### src/rtl/conv2_feed_sched_pkg.sv
// Shared definitions for pool->conv feed schedulers.
// Holds the state encoding and the default row-period and slot constants.
package cnn_sched_pkg;
  localparam int DATA_W_DEF     = 224;
  localparam int PERIOD_DEF     = 26;
  localparam int LOAD0_SLOT_DEF = 2;
  localparam int LOAD1_SLOT_DEF = 14;
  localparam int ROWS_DEF       = 12;
  localparam int SLOT_W         = $clog2(PERIOD_DEF);

  typedef enum logic [1:0] {IDLE, RUN, STALL, DONE} sched_state_t;
endpackage

### src/rtl/conv2_feed_sched_if.sv
// pool1 -> conv2 feed bus. The overrun flag exists only when
// SCHED_OVERRUN_CHK_EN is defined.
interface conv2_feed_sched_if #(
  parameter int DATA_W = 224,
  parameter int ROWS   = 12
);
  logic                    start;
  logic                    pool1_valid;
  logic [DATA_W-1:0]       out_pool1_1;
  logic [DATA_W-1:0]       out_pool1_2;
  logic                    conv2_ready;
  logic [DATA_W-1:0]       in_conv2_1;
  logic [DATA_W-1:0]       in_conv2_2;
  logic                    conv2_go;
  logic                    busy;
  logic                    done;
  logic [$clog2(ROWS)-1:0] row_cnt;
`ifdef SCHED_OVERRUN_CHK_EN
  logic                    overrun;

  modport master (output start, pool1_valid, out_pool1_1, out_pool1_2, conv2_ready,
                  input  in_conv2_1, in_conv2_2, conv2_go, busy, done, row_cnt, overrun);
  modport slave  (input  start, pool1_valid, out_pool1_1, out_pool1_2, conv2_ready,
                  output in_conv2_1, in_conv2_2, conv2_go, busy, done, row_cnt, overrun);
`else
  modport master (output start, pool1_valid, out_pool1_1, out_pool1_2, conv2_ready,
                  input  in_conv2_1, in_conv2_2, conv2_go, busy, done, row_cnt);
  modport slave  (input  start, pool1_valid, out_pool1_1, out_pool1_2, conv2_ready,
                  output in_conv2_1, in_conv2_2, conv2_go, busy, done, row_cnt);
`endif
endinterface

### src/rtl/conv2_feed_sched_slot_cnt.sv
// Enable-gated modulo-PERIOD slot counter; hold freezes it, last flags slot PERIOD-1.
module conv2_slot_cnt #(
  parameter int PERIOD = 26,
  parameter int SW     = $clog2(PERIOD)
) (
  input  logic          clk,
  input  logic          rst,
  input  logic          clr,
  input  logic          en,
  input  logic          hold,
  output logic [SW-1:0] slot,
  output logic          last
);
  assign last = (slot == SW'(PERIOD-1));

  always_ff @(posedge clk) begin
    if (rst || clr)      slot <= '0;
    else if (en && !hold) slot <= last ? '0 : slot + SW'(1);
  end
endmodule

### src/rtl/conv2_feed_sched.sv
// Row-pair scheduler feeding pool1 vectors into conv2's input registers.
// Optional SCHED_OVERRUN_CHK_EN adds a sticky overrun flag for data dropped in STALL.
module conv2_feed_sched
  import cnn_sched_pkg::*;
#(
  parameter int DATA_W     = DATA_W_DEF,
  parameter int PERIOD     = PERIOD_DEF,
  parameter int LOAD0_SLOT = LOAD0_SLOT_DEF,
  parameter int LOAD1_SLOT = LOAD1_SLOT_DEF,
  parameter int ROWS       = ROWS_DEF
) (
  input logic               clk,
  input logic               rst,
  conv2_feed_sched_if.slave bus
);
  localparam int SW = $clog2(PERIOD);
  localparam int RW = $clog2(ROWS);
  localparam logic [SW-1:0] L0       = SW'(LOAD0_SLOT);
  localparam logic [SW-1:0] L1       = SW'(LOAD1_SLOT);
  localparam logic [RW-1:0] ROW_LAST = RW'(ROWS-1);

  sched_state_t      state, state_nxt;
  logic [SW-1:0]     slot;
  logic              last;
  logic              stepping, load_en, wrap;
  logic [RW-1:0]     row_cnt;
  logic [DATA_W-1:0] in1, in2;
  logic              go, done;

  // STALL only ever sits on the last slot, waiting for conv2_ready.
  assign stepping = (state == RUN && bus.pool1_valid) || state == STALL;
  assign load_en  = state == RUN && bus.pool1_valid;
  assign wrap     = stepping && last && bus.conv2_ready;

  conv2_slot_cnt #(.PERIOD(PERIOD), .SW(SW)) u_slot (
    .clk  (clk),
    .rst  (rst),
    .clr  (state == IDLE),
    .en   (stepping),
    .hold (last && !bus.conv2_ready),
    .slot (slot),
    .last (last)
  );

  always_comb begin
    state_nxt = state;
    case (state)
      IDLE:       if (bus.start) state_nxt = RUN;
      RUN, STALL: begin
        if (wrap)                  state_nxt = (row_cnt == ROW_LAST) ? DONE : RUN;
        else if (stepping && last) state_nxt = STALL;
      end
      DONE:       state_nxt = IDLE;
      default:    state_nxt = IDLE;
    endcase
  end

  always_ff @(posedge clk) begin
    if (rst) begin
      state   <= IDLE;
      row_cnt <= '0;
      in1     <= '0;
      in2     <= '0;
      go      <= 1'b0;
      done    <= 1'b0;
    end else begin
      state <= state_nxt;
      go    <= wrap;
      done  <= (state == DONE);
      if (load_en && slot == L0) in1 <= bus.out_pool1_1;
      if (load_en && slot == L1) in2 <= bus.out_pool1_2;
      if (wrap) row_cnt <= (row_cnt == ROW_LAST) ? '0 : row_cnt + RW'(1);
    end
  end

  assign bus.in_conv2_1 = in1;
  assign bus.in_conv2_2 = in2;
  assign bus.conv2_go   = go;
  assign bus.done       = done;
  assign bus.busy       = (state == RUN) || (state == STALL);
  assign bus.row_cnt    = row_cnt;

`ifdef SCHED_OVERRUN_CHK_EN
  logic overrun;

  always_ff @(posedge clk) begin
    if (rst || (state == IDLE && bus.start))  overrun <= 1'b0;
    else if (state == STALL && bus.pool1_valid) overrun <= 1'b1;
  end

  assign bus.overrun = overrun;
`endif
endmodule

### src/flat_wrapper.sv
// flat-port wrapper written by rule: the top's interface ports become plain ports
module conv2_feed_sched_flat import cnn_sched_pkg::*;
#(
  parameter int DATA_W     = DATA_W_DEF,
  parameter int PERIOD     = PERIOD_DEF,
  parameter int LOAD0_SLOT = LOAD0_SLOT_DEF,
  parameter int LOAD1_SLOT = LOAD1_SLOT_DEF,
  parameter int ROWS       = ROWS_DEF
)
  (clk, rst, bus_start, bus_pool1_valid, bus_out_pool1_1, bus_out_pool1_2, bus_conv2_ready, bus_in_conv2_1, bus_in_conv2_2, bus_conv2_go, bus_busy, bus_done, bus_row_cnt);
  conv2_feed_sched_if #(.DATA_W(DATA_W), .ROWS(ROWS)) bus_i ();
  input logic clk;
  input logic rst;
  input wire logic [$bits(bus_i.start)-1:0] bus_start;
  input wire logic [$bits(bus_i.pool1_valid)-1:0] bus_pool1_valid;
  input wire logic [$bits(bus_i.out_pool1_1)-1:0] bus_out_pool1_1;
  input wire logic [$bits(bus_i.out_pool1_2)-1:0] bus_out_pool1_2;
  input wire logic [$bits(bus_i.conv2_ready)-1:0] bus_conv2_ready;
  output wire logic [$bits(bus_i.in_conv2_1)-1:0] bus_in_conv2_1;
  output wire logic [$bits(bus_i.in_conv2_2)-1:0] bus_in_conv2_2;
  output wire logic [$bits(bus_i.conv2_go)-1:0] bus_conv2_go;
  output wire logic [$bits(bus_i.busy)-1:0] bus_busy;
  output wire logic [$bits(bus_i.done)-1:0] bus_done;
  output wire logic [$bits(bus_i.row_cnt)-1:0] bus_row_cnt;
  assign bus_i.start = bus_start;
  assign bus_i.pool1_valid = bus_pool1_valid;
  assign bus_i.out_pool1_1 = bus_out_pool1_1;
  assign bus_i.out_pool1_2 = bus_out_pool1_2;
  assign bus_i.conv2_ready = bus_conv2_ready;
  assign bus_in_conv2_1 = bus_i.in_conv2_1;
  assign bus_in_conv2_2 = bus_i.in_conv2_2;
  assign bus_conv2_go = bus_i.conv2_go;
  assign bus_busy = bus_i.busy;
  assign bus_done = bus_i.done;
  assign bus_row_cnt = bus_i.row_cnt;
  conv2_feed_sched #(.DATA_W(DATA_W), .PERIOD(PERIOD), .LOAD0_SLOT(LOAD0_SLOT), .LOAD1_SLOT(LOAD1_SLOT), .ROWS(ROWS)) u_core (.clk(clk), .rst(rst), .bus(bus_i));
endmodule
### config.mk
export PLATFORM = ihp-sg13g2
export DESIGN_NAME = conv2_feed_sched_flat
export DESIGN_NICKNAME = d
export VERILOG_FILES = /design/src/rtl/conv2_feed_sched_pkg.sv /design/src/rtl/conv2_feed_sched_if.sv /design/src/rtl/conv2_feed_sched_slot_cnt.sv /design/src/rtl/conv2_feed_sched.sv /design/src/flat_wrapper.sv
export SDC_FILE = /design/constraint.sdc
export NUM_CORES = 1
export LEC_CHECK = 0
export BUFFER_PORTS_ARGS = -buffer_cell sg13g2_buf_2
export CAP_MARGIN = 20
export CORE_MARGIN = 22
export CORE_UTILIZATION = 39
export CTS_CLUSTER_DIAMETER = 150
export DETAILED_ROUTE_END_ITERATION = 10
export PLACE_DENSITY = 0.72
export SLEW_MARGIN = 20
export SYNTH_ARGS = -nofsm -noshare
export SYNTH_HDL_FRONTEND = slang
export SYNTH_SLANG_ARGS = --single-unit
export TNS_END_PERCENT = 30
### constraint.sdc
create_clock -name clk -period 1.5 [get_ports clk]
set_input_delay 0.225 -clock clk [delete_from_list [all_inputs] [get_ports clk]]
set_output_delay 0.225 -clock clk [all_outputs]
set_load 0.005 [all_outputs]
# ---- After elaboration in Yosys (flattened, before gate mapping)
# Cells that the tools add are included.
dict set report word_totals {
  output_inout_bits 455
  rom_bits 0
  in_bits 453
  ff_bits 461
  latchBits 0
  elab_cells 40
  memories 0
  ramBits 0
}
dict set report classes {
  add_sub_neg 2
  muxes 7
  n_bitwise 0
  n_shift 0
  reduce_logical 15
  n_eq_ne 9
  n_mul 0
  n_div 0
  magnitude_cmp 0
}
# cell count
set op_table {}
lappend op_table {{$mux W2} 4}
lappend op_table {{$logic_and A1 B1 Y1} 7}
lappend op_table {{$pmux W2 S3} 1}
lappend op_table {{$add A5 B1 Y5 const B} 1}
lappend op_table {{$eq A5 B2 Y1 const B} 1}
lappend op_table {{$eq A5 B4 Y1 const B} 1}
lappend op_table {{$eq A5 B5 Y1 const B} 1}
lappend op_table {{$mux W5} 1}
lappend op_table {{$add A4 B1 Y4 const B} 1}
lappend op_table {{$eq A2 B2 Y1 const B} 2}
lappend op_table {{$eq A4 B4 Y1 const B} 1}
lappend op_table {{$mux W4} 1}
lappend op_table {{$logic_or A1 B1 Y1} 3}
lappend op_table {{$ne A3 B1 Y1 const B} 1}
lappend op_table {{$eq A2 B1 Y1 const B} 1}
lappend op_table {{$logic_not A1 Y1} 2}
lappend op_table {{$logic_not A2 Y1} 1}
lappend op_table {{$ne A2 B2 Y1 const B} 1}
lappend op_table {{$reduce_and A2 Y1} 1}
lappend op_table {{$reduce_or A2 Y1} 1}

# ---- Depth between registers and ports, before layout
# Gate-level depths: netlist of run 1.
dict set report depth {
  ltp_word 7
  depth_mapped 9
}

# ---- Hierarchy
# From an unflattened synthesis of run 1, not the netlist that was laid out.
dict set report hier_totals {
  hier_cells 2035
  hier_area_um2 42716.4
}
# mod cells_each area_per_inst_um2 instances
set by_module_without_submodules {}
lappend by_module_without_submodules {conv2_feed_sched 2001 42202.9 1}
lappend by_module_without_submodules {conv2_slot_cnt 34 513.5 1}

# ---- Least setup slack after synthesis of run 1
# Ideal clock, no wire load.
dict set report synth_timing {
  path_type {register to register}
  startpoint {register u_core.state[1]}
  endpoint {register u_core.in2[106] (netlist: u_core.bus.in_conv2_2[106])}
  arrival_ps 1008
  stages_incl_launch_ff 10
  n_path_buf 5
  required_time_ps 1374
  setup_slack_ps 365
  cell_sequence {dfrbpq_1 > buf_4 > nand3b_1 > buf_4 > nor4_2 > buf_8 > buf_16 > buf_16 > nand2_1 > a21oi_1}
}
dict set report synth_via {
  elab_chain_len 3
}
# item line_no
set synth_rtl {}
lappend synth_rtl {{from (decl)} conv2_feed_sched.sv:22} ;# sched_state_t state, state_nxt;
lappend synth_rtl {{from (signal assigned)} conv2_feed_sched.sv:67} ;# state <= state_nxt;
lappend synth_rtl {{$eq A2 B1 Y1} conv2_feed_sched.sv:32} ;# assign load_en = state == RUN && bus.pool1_valid;
lappend synth_rtl {{$logic_and A1 B1 Y1} conv2_feed_sched.sv:32}
lappend synth_rtl {{$logic_and A1 B1 Y1} conv2_feed_sched.sv:71} ;# if (load_en && slot == L1) in2 <= bus.out_pool1_2;
lappend synth_rtl {{to (signal assigned)} conv2_feed_sched.sv:71}
lappend synth_rtl {{to (decl)} conv2_feed_sched.sv:27} ;# logic [DATA_W-1:0] in1, in2;
# Every way passes these cells.
# A chain may end at the register's enable or synchronous reset.

# ---- Worst setup path after layout of run 1
dict set report layout_timing {
  startpoint {register u_core.u_slot.slot[1]}
  endpoint {register u_core.in1[203] (netlist: u_core.bus.in_conv2_1[203])}
}
dict set report layout_via {
  elab_chain_len 2
}
# item line_no
set layout_rtl {}
lappend layout_rtl {{from (decl)} conv2_feed_sched_slot_cnt.sv:11} ;# output logic [SW-1:0] slot,
lappend layout_rtl {{from (signal assigned)} conv2_feed_sched_slot_cnt.sv:18} ;# else if (en && !hold) slot <= last ? '0 : slot + SW'(1);
lappend layout_rtl {{$eq A5 B2 Y1} conv2_feed_sched.sv:70} ;# if (load_en && slot == L0) in1 <= bus.out_pool1_1;
lappend layout_rtl {{$logic_and A1 B1 Y1} conv2_feed_sched.sv:70}
lappend layout_rtl {{to (signal assigned)} conv2_feed_sched.sv:70}
lappend layout_rtl {{to (decl)} conv2_feed_sched.sv:27}
# Every way passes these cells.

==> results of run 1 <==
## through the flow
step	worst slack, ns	utilization
final	0.05098	0.5841
after global routing	-0.01707	0.5841
after CTS	0.02144	0.5620
after detailed placement	-0.1742	0.5132
after global placement	-0.07008	0.5131
after floorplan	0.3654	-
## sequential cells by signal (all words and copies together), names as in the netlist
register	flops
u_core.bus.in_conv2_1	224
u_core.state	2
u_core.bus.conv2_go	1
u_core.bus.done	1
u_core.bus.in_conv2_2	224
u_core.u_slot.slot	5
u_core.bus.row_cnt	4
## critical path, delay by kind of cell (launching register included)
kind	cells	cell delay (ns)
and+or+nand+nor	3	0.45
buffers and inverters	3	0.48
DFF	1	0.23
AOI/OAI and AO/OA	1	0.14
## report_power, final
part	total [mW]	internal, mW	switching, mW
combinational	1.15	0.604	0.546
clock	11.9	7.89	3.97
sequential	16.7	16.7	0.000932
## layout make-up
cell class              count  area (um^2)
clock buffers              82         3698
fillers                  4861        39490
inverters                   4        21.77
multi-input cells        1410        11940
flip-flops and latches    461        22580
tie cells                 461         3346
repair buffers           1369        13870
## what timing repair did
action                     in CTS  in global routing
hold buffers                   57                126
gates resized for setup         1                 10
setup endpoints to repair       7                 75
gates cloned                    0                  0
pin swaps                       1                  2
hold endpoints to repair       57                126
setup buffers                   0                  1
## cells by family (layout without fill, tap and decap cells)
family / Yosys count / in the layout / synth area share
mux: 4 / 4 / 0.001931
buf+inv: 165 / 1455 / 0.08143
other cells: 1 / 461 / 0.0001931
simple gates: 941 / 941 / 0.2028
compound gates: 463 / 463 / 0.1120
xor+xnor: 2 / 2 / 0.0007724
flops: 461 / 461 / 0.6008
## layout by cell type (no fill, tap or decap), drive strengths merged, types with 3 or more instances in the layout
cell type / Yosys / layout
a21oi: 458 / 458
and2: 4 / 4
buf: 161 / 1268
dfrbpq: 461 / 461
dlygate4sd3: 0 / 183
inv: 4 / 4
mux2: 4 / 4
nand2: 901 / 901
nand2b: 3 / 3
nand3b: 4 / 4
nor2: 5 / 5
nor2b: 3 / 3
nor3: 8 / 8
tiehi: 1 / 461
## routing by layer
layer	GRT usage	share of wire	vias up
Metal1	-	-	10040
Metal2	0.2448	0.43	9249
Metal3	0.2455	0.53	594
Metal4	0.0009707	0.032	25
Metal5	0.001349	0.0017	-
## worst max path at each step
stage,startpoint,end,cells after the start
after floorplan,u_core.state[1]$_SDFFE_PP0P_,u_core.bus.in_conv2_2[106]$_SDFFE_PP0P_,9
after global placement,bus_pool1_valid,u_core.bus.in_conv2_2[78]$_SDFFE_PP0P_,9
after detailed placement,bus_pool1_valid,u_core.bus.in_conv2_1[104]$_SDFFE_PP0P_,11
after CTS,u_core.u_slot.slot[1]$_SDFFE_PP0P_,u_core.bus.in_conv2_2[165]$_SDFFE_PP0P_,8
after global routing,u_core.state[1]$_SDFFE_PP0P_,u_core.bus.in_conv2_2[5]$_SDFFE_PP0P_,9
final,u_core.u_slot.slot[1]$_SDFFE_PP0P_,u_core.bus.in_conv2_1[203]$_SDFFE_PP0P_,7
==> impl_metrics.ini, run 1 <==
[worst_setup_path]
rr_worst_depth = 7
critical-path-slowest-cell = dfrbpq_1
cp.arrival_ns = 1.64
crit_path_end_kind = flip-flop
rrSetupSlack_ns = 0.05
path_cells = nand2b_1 > nor4_2 > buf_4 > buf_8 > buf_1 > nand2_1 > a21oi_1
cp.required_ns = 1.69
start_kind = flip-flop
max_stage_delay_ns = 0.23
cp_max_fo = 8
r2r-end = u_core.bus.in_conv2_1[203]$_SDFFE_PP0P_
r2r_start = u_core.u_slot.slot[1]$_SDFFE_PP0P_
crit_type = flip-flop to flip-flop

[clocking]
cts.path.max_buffers = 3
cts_buffers = 75
htree_levels = 4
clk_pin_slew_worst_paths_ns = 0.03
insertion_delay_ns = 0.34
cts-root-buf = buf_16
cts_tree = built
cts_sinks = 461

[floorplanning]
core_um2 = 94940
die_y_um = 354.4
io_pins = 908
num_rows = 81
dieArea_um2 = 125600
fp.dieW_um = 354.4
tapCellCount = 0
start_util = 0.3959

[power_and_ir_drop]
finalPower_mw = 29.67
power.density_nw_per_um2 = 535.1
power_leakage_nw = 2885
vdd_drop_max_uv = 18030

[routing]
dr.first_iter.drc_count = 1196
dr.pass1.iters = 5
wl_per_cell_um = 34.25
ant_nets = 0
dr_wl_metal4_mm = 4.206
vias_per_cell = 5.257
drc = 0
wl_mm = 129.7
wl_metal2_mm = 55.96
metal3WireLength_mm = 69.34
via_count = 19910

[timing]
clock.fmax_mhz = 690.1
final-hold-violation-count = 0
skew_ns = 0.02685
slew_viol_final = 0
drv_fanout = 1
relSlewSlack = 0.9179
setup_violations = 0
setup_tns_ns = 0
fin_crit_sh = 0.9660
tightest_slew_ns = 0.2059
holdWs_ns = 0.06475
rsz0062_at_grt = yes
fin_crit_ns = 1.449

[grt]
grt_max_degree = 17
grt_antenna_before_repair = 1
overflow = 0
grtUsageTotal = 0.1236
grt_pass1_vias = 19920
grt_pass1_wl_mm = 169.8

[logic_synthesis]
yosys.area.top_type = dfrbpq_1
yosysWarnings = 1
netlist.area_leader.share = 0.6008
syn_avg_cell_area_um2 = 18.45
syn_inst = 2037
synth.area.top_cells = dfrbpq_1 (60%), nand2_1 (14%), a21oi_1 (11%)
ys.flop_type = dfrbpq_1
netlist_area_um2 = 37590
yosysUniqueCellTypes = 31
yosysSeqAreaShare = 0.6008
yosys-top-cells-count = nand2_1 (719), dfrbpq_1 (461), a21oi_1 (458), nand2_2 (182), buf_1 (55)
synth-seq-cells = 461
yosysMostFrequentCell = nand2_1

[final_layout]
synthToLayoutAreaGrowth_pct = 47.53
final_cell_area_um2 = 55450
fin_nets = 4235
fin_cells = 3787
insertedDiodeCount = 0
drive_gt1_frac = 0.3340

[placement]
placed_cell_area_um2 = 48720
place_inst = 3521
portBuffers = 907
dp_hpwl_mm = 103.2
gp_congestion = 0.6791

[status]
status = finished, violations left
violations = fanout limit

[run]
cap_violations = 0

[min_path]
min-delay-start = bus_out_pool1_2[52]
holdPathEnd = u_core.bus.in_conv2_2[52]$_SDFFE_PP0P_
holdPathStages = 3
hold_path.class = input port to flip-flop
(Power assumes the default switching activity.)
==> inputs of run 2 (changes only) <==
--- a/config.mk
+++ b/config.mk
@@ -11,9 +11,10 @@
 export CORE_UTILIZATION = 39
 export CTS_CLUSTER_DIAMETER = 150
 export DETAILED_ROUTE_END_ITERATION = 10
-export PLACE_DENSITY = 0.72
+export PLACE_DENSITY = 0.7
 export SLEW_MARGIN = 20
 export SYNTH_ARGS = -nofsm -noshare
 export SYNTH_HDL_FRONTEND = slang
+export SYNTH_HIERARCHICAL = 1
 export SYNTH_SLANG_ARGS = --single-unit
 export TNS_END_PERCENT = 30
==> run 2 against run 1 <==
  * The run still ends with fanout limit unresolved
  * Register-to-register slack is essentially flat
  * Synthesized area grew 14%
  * Hold slack gained 0.038 ns
  * Critical path depth is the same
  * Clock skew shrank 0.021 ns
  * Core utilization shrank 5.5 points
  * Sequential power is essentially flat
  * Sequential cell count is the same
  * Via count shrank 8.7%
  * Fmax grew 1.0%
  * Critical path type unchanged
==> impl_metrics.ini, run 2 <==
[routing]
wl_per_cell_um = 31.60
wl_mm = 113.8
dr.pass1.iters = 5
via_count = 18170
dr.first_iter.drc_count = 787
vias_per_cell = 5.043
drc = 0
ant_nets = 0

[min_path]
holdPathStages = 3
min-delay-start = bus_start
hold_path.class = input port to flip-flop
holdPathEnd = u_core/state[0]$_SDFFE_PP0P_

[status]
violations = fanout limit
status = finished, violations left

[logic_synthesis]
yosysWarnings = 5
synth_comb_area_leader = simple AND/OR/NAND/NOR gates
synth-seq-cells = 461
netlist.area_leader.share = 0.5287
synthMuxAreaShare = 0.1920
syn_inst = 2035
syn_avg_cell_area_um2 = 20.99
synthSimpleGateAreaFrac = 0.1998
yosysMostFrequentCell = nor2b_1
ys.flop_type = dfrbpq_1
yosysSeqAreaShare = 0.5287
yosys.area.top_type = dfrbpq_1
synth-xor-area-share = 0.001019
synth.area.top_cells = dfrbpq_1 (53%), mux2_1 (19%), nor2b_1 (19%)
netlist_area_um2 = 42720
yosys-top-cells-count = nor2b_1 (903), dfrbpq_1 (461), mux2_1 (452), buf_1 (99), buf_16 (50)
yosysUniqueCellTypes = 27
synth_compound_area_frac = 0.003313

[clocking]
cts_tree = built
cts_buffers = 75
cts_sinks = 461
cts.path.max_buffers = 3
clk_pin_slew_worst_paths_ns = 0.03
hold_buffers = 0
cts-root-buf = buf_16
htree_levels = 4
insertion_delay_ns = 0.33

[floorplanning]
start_util = 0.3928
io_pins = 908
tapCellCount = 0
dieArea_um2 = 140600
fp.dieW_um = 375.0
num_rows = 87
core_um2 = 108800
die_y_um = 375.0

[final_layout]
synthToLayoutAreaGrowth_pct = 34.71
fin_cells = 3602
fin_nets = 4050
mostFrequentLayoutCells = buf_2 (966), nor2b_1 (903), dfrbpq_1 (461), tiehi (461), mux2_1 (452)
final_common_cell = buf_2
utilization = 0.5291
drive_gt1_frac = 0.3046
insertedDiodeCount = 0

[timing]
rsz0062_at_grt = yes
final-hold-violation-count = 0
fin_crit_sh = 0.9563
skew_ns = 0.005838
clock.fmax_mhz = 697.1
tightest_slew_ns = 0.2335
relSlewSlack = 0.9069
fin_crit_ns = 1.434
slew_viol_final = 0
drv_fanout = 1
setup_tns_ns = 0
setup_violations = 0

[worst_setup_path]
r2r-end = u_core/bus.in_conv2_2[122]$_SDFFE_PP0P_
rrSetupSlack_ns = 0.07
start_kind = flip-flop
rr_worst_depth = 7
r2r_start = u_core/u_slot/slot[1]$_SDFFE_PP0P_
max_stage_delay_ns = 0.27
cp.required_ns = 1.71
path_cells = nand2b_1 > nor4_2 > buf_8 > buf_8 > buf_2 > buf_2 > mux2_1
cp_max_fo = 8
crit_type = flip-flop to flip-flop
critical-path-slowest-cell = dfrbpq_1
crit_path_end_kind = flip-flop
cp.arrival_ns = 1.64

[grt]
grtUsageTotal = 0.1026
grt_pass1_wl_mm = 158.5
grt_max_degree = 17
grt_antenna_before_repair = 1
grt_pass1_vias = 19050
overflow = 0

[placement]
dp_hpwl_mm = 96.30
place_inst = 3519
gp_congestion = 0.6456
portBuffers = 907

[power_and_ir_drop]
power.density_nw_per_um2 = 516.4
vdd_drop_max_uv = 9729
power_leakage_nw = 3594

[run]
cap_violations = 0
## run 2: cell families (layout without fill, tap and decap cells)
group | after synthesis | count (layout)
and+or+nand+nor | 938 | 938
DFF | 461 | 461
muxes | 452 | 452
buffers and inverters | 166 | 1274
AOI/OAI and AO/OA | 13 | 13
xor gates and xnor gates | 3 | 3
other | 2 | 461
## run 2: what timing repair did
| action | in CTS | in global routing |
|---|---|---|
| endpoints found under the setup margin | 72 | 46 |
| setup buffers | 0 | 1 |
| pin swaps | 1 | 0 |
| resized for setup | 6 | 6 |
| cloned | 0 | 0 |
## run 2: final cells by class
cell class	count	area, um^2
fill	6013	51220
sequential	461	22580
multi-input combinational	1406	16930
timing repair buffer	1185	10950
clock buffer	82	3698
tie	461	3346
inverter	7	38.10
## run 2: through the flow
step / power [mW] / hold slack (ns) / worst slack, ns / cell area, um^2
floorplan: 17.43 / 0.3146 / 0.3351 / 46050
global placement: 18.03 / 0.3686 / -0.03170 / 53730
detailed placement: 18.04 / 0.3682 / -0.1802 / 53800
CTS: 29.82 / 0.04598 / 0.01803 / 57510
global route: 30.43 / 0.04933 / -0.03202 / 57540
finish: 29.71 / 0.1030 / 0.06557 / 57540
## run 2: worst max path at each step
stage / to / slack [ns] / from
finish: u_core/bus.in_conv2_2[122]$_SDFFE_PP0P_ / 0.07 / u_core/u_slot/slot[1]$_SDFFE_PP0P_
floorplan: u_core/u_slot/slot[3]$_SDFFE_PP0P_ / 0.34 / u_core/u_slot/slot[0]$_SDFFE_PP0P_
detailed placement: u_core/bus.in_conv2_1[79]$_SDFFE_PP0P_ / -0.18 / bus_pool1_valid
global placement: u_core/bus.in_conv2_2[115]$_SDFFE_PP0P_ / -0.03 / bus_pool1_valid
global route: u_core/bus.in_conv2_2[147]$_SDFFE_PP0P_ / -0.03 / u_core/state[1]$_SDFFE_PP0P_
CTS: u_core/bus.in_conv2_2[131]$_SDFFE_PP0P_ / 0.02 / u_core/state[1]$_SDFFE_PP0P_
## run 2: per-layer routing
| metal | track usage | wire length (um) | vias up |
|---|---|---|---|
| Metal2 | 0.2604 | 63030 | 8275 |
| Metal3 | 0.1586 | 48410 | 244 |
| Metal1 | - | - | 9641 |
| Metal4 | 0.001464 | 2214 | 6 |
| Metal5 | 0.0004318 | 155 | - |
## run 2: critical path: cells and delay by family (launching register included)
kind	cells	cell delay, ns
buf+inv	4	0.52
simple gates	2	0.32
flops	1	0.27
mux	1	0.20
## run 2: where the power goes
part	total, mW	internal [mW]	switching (mW)
clock	11.8	7.89	3.89
sequential	16.7	16.7	0.00150
combinational	1.28	0.662	0.615
total	29.7	25.2	4.50
==> inputs of run 3 (changes only) <==
==> constraint.sdc (replaced) <==
create_clock -name clk -period 1.7 [get_ports clk]
set_input_delay 0.255 -clock clk [delete_from_list [all_inputs] [get_ports clk]]
set_output_delay 0.255 -clock clk [all_outputs]
set_load 0.005 [all_outputs]
==> run 3 against run 2 <==
  * The run still ends with fanout limit unresolved
  * Global-route usage is essentially flat
  * Sequential power decreased by 12%
  * Via count increased by 0.48%
  * Worst setup slack better by 0.084 ns
  * Die area unchanged
  * Register-to-register slack better by 0.08 ns
  * Power decreased by 12%
  * Sequential share of layout area increased by 0.17 points
  * Cell area shrank 0.43%
  * Fmax decreased by 7.5%
  * Non-clock buffer count fell by 7
  * Sequential cell count is the same
==> impl_metrics.ini, run 3 (same netlist as run 2, synthesis figures left out) <==
[status]
status = finished, violations left
violations = fanout limit

[worst_setup_path]
crit_type = flip-flop to flip-flop
cp.arrival_ns = 1.76
crit_path_end_kind = flip-flop
r2r_start = u_core/state[1]$_SDFFE_PP0P_
cp.depth = 7
max_stage_delay_ns = 0.23
critical-path-slowest-cell = dfrbpq_1
rr_worst_depth = 7
cp.required_ns = 1.91
rrSetupSlack_ns = 0.15
start_kind = flip-flop
cp_max_fo = 8
path_cells = nand3b_1 > nor4_2 > buf_8 > buf_8 > buf_1 > buf_1 > mux2_1
crit_family = buffers and inverters
worst-path-buf-inv = 4
r2r-end = u_core/bus.in_conv2_1[201]$_SDFFE_PP0P_

[floorplanning]
tapCellCount = 0
num_rows = 87
dieArea_um2 = 140600
core_um2 = 108800
fp.dieW_um = 375.0
start_util = 0.3928
io_pins = 908
die_y_um = 375.0

[grt]
grtUsageTotal = 0.1026
grt_pass1_vias = 18940
grt_max_degree = 17
grt_pass1_wl_mm = 158.3
grt_antenna_before_repair = 1
overflow = 0

[clocking]
cts_resized = 0
cts.path.max_buffers = 3
htree_levels = 4
cts_tree = built
clk_pin_slew_worst_paths_ns = 0.02
insertion_delay_ns = 0.33
cts_sinks = 461
cts_setup_buffers = 0
cts-root-buf = buf_16
hold_buffers = 0
cts_buffers = 75

[placement]
gp_congestion = 0.6411
portBuffers = 907
place_inst = 3513
dp_hpwl_mm = 96.23

[min_path]
holdPathStages = 3
hold_path.class = input port to flip-flop
holdPathEnd = u_core/state[0]$_SDFFE_PP0P_
min-delay-start = bus_start

[timing]
skew_ns = 0.008513
clock.fmax_mhz = 645.0
holdWs_ns = 0.1072
setup_violations = 0
final-hold-violation-count = 0
fin_crit_ns = 1.550
tightest_slew_ns = 0.3425
fin_crit_sh = 0.9120
drv_fanout = 1
relSlewSlack = 0.8634
slew_viol_final = 0
rsz0062_at_grt = no

[final_layout]
fillCellCount = 6027
final_common_cell = buf_2
drive_gt1_frac = 0.2981
mostFrequentLayoutCells = buf_2 (962), nor2b_1 (903), dfrbpq_1 (461), tiehi (461), mux2_1 (452)
synthToLayoutAreaGrowth_pct = 34.12
fin_nets = 4043
insertedDiodeCount = 0
fin_cells = 3596

[routing]
vias_per_cell = 5.076
ant_nets = 0
dr.pass1.iters = 4
dr.first_iter.drc_count = 941
via_count = 18250
metal3WireLength_mm = 48.84
wl_mm = 113.7
drc = 0
wl_per_cell_um = 31.62
dr_wl_metal4_mm = 2.169
wl_metal2_mm = 62.70

[power_and_ir_drop]
vdd_drop_max_uv = 9543
finalPower_mw = 26.19
power.density_nw_per_um2 = 457.0
power_leakage_nw = 3603

[run]
cap_violations = 0
==> run 3: cell types whose count changed in the layout (fill, tap and decap cells not counted), sizes merged <==
| cell | before | now |
|---|---|---|
| inv | 7 | 9 |
| buf | 1267 | 1259 |
==> run 3: cell type report <==
| cell class | count | area (um^2) | area share |
|---|---|---|---|
| Sequential cell | 461 | 22580 | 0.3942 |
| Multi-Input combinational cell | 1406 | 16920 | 0.2953 |
| Timing Repair Buffer | 1178 | 10720 | 0.1871 |
| Clock buffer | 81 | 3674 | 0.06413 |
| Tie cell | 461 | 3346 | 0.05840 |
| Inverter | 7 | 38.10 | 0.0006650 |
| Clock inverter | 2 | 12.70 | 0.0002217 |
==> run 3: worst max-delay path by stage <==
stage | start | end | slack (ns)
6_report | u_core/state[1]$_SDFFE_PP0P_ | u_core/bus.in_conv2_1[201]$_SDFFE_PP0P_ | 0.15
5_1_grt | u_core/state[0]$_SDFFE_PP0P_ | u_core/bus.in_conv2_2[88]$_SDFFE_PP0P_ | 0.009
4_1_cts | u_core/state[1]$_SDFFE_PP0P_ | u_core/bus.in_conv2_2[88]$_SDFFE_PP0P_ | 0.02
3_5_place_dp | bus_pool1_valid | u_core/bus.in_conv2_2[92]$_SDFFE_PP0P_ | -0.02
3_3_place_gp | bus_pool1_valid | u_core/bus.in_conv2_2[179]$_SDFFE_PP0P_ | 0.12
2_1_floorplan | u_core/u_slot/slot[0]$_SDFFE_PP0P_ | u_core/u_slot/slot[3]$_SDFFE_PP0P_ | 0.54
==> run 3: worst min-delay path, cell delays in order <==
cell and delay [ns]:
buf_2 0.06, inv_1 0.03, a221oi_1 0.06
==> run 3: per-stage QoR <==
| step | instance area [um^2] | utilization | TNS (ns) | setup slack (ns) |
|---|---|---|---|---|
| final | 57290 | 0.5268 | 0 | 0.1496 |
| after global routing | 57290 | 0.5268 | 0 | 0.009385 |
| after CTS | 57290 | 0.5268 | 0 | 0.02062 |
| after detailed placement | 53600 | 0.4929 | -0.1694 | -0.02457 |
| after global placement | 53560 | 0.4925 | 0 | 0.1185 |
| after floorplan | 46050 | - | 0 | 0.5351 |
==> run 3: layer usage <==
metal	part of all wire	global-route usage
Metal5	0.00017	0
Metal4	0.019	0.001553
Metal3	0.43	0.1590
Metal2	0.55	0.2600
==> run 3: power breakdown <==
part	total (mW)	internal (mW)	switching, mW
logic	1.13	0.584	0.546
registers	14.7	14.7	0.00257
clock network	10.4	6.92	3.43
total	26.2	22.2	3.98
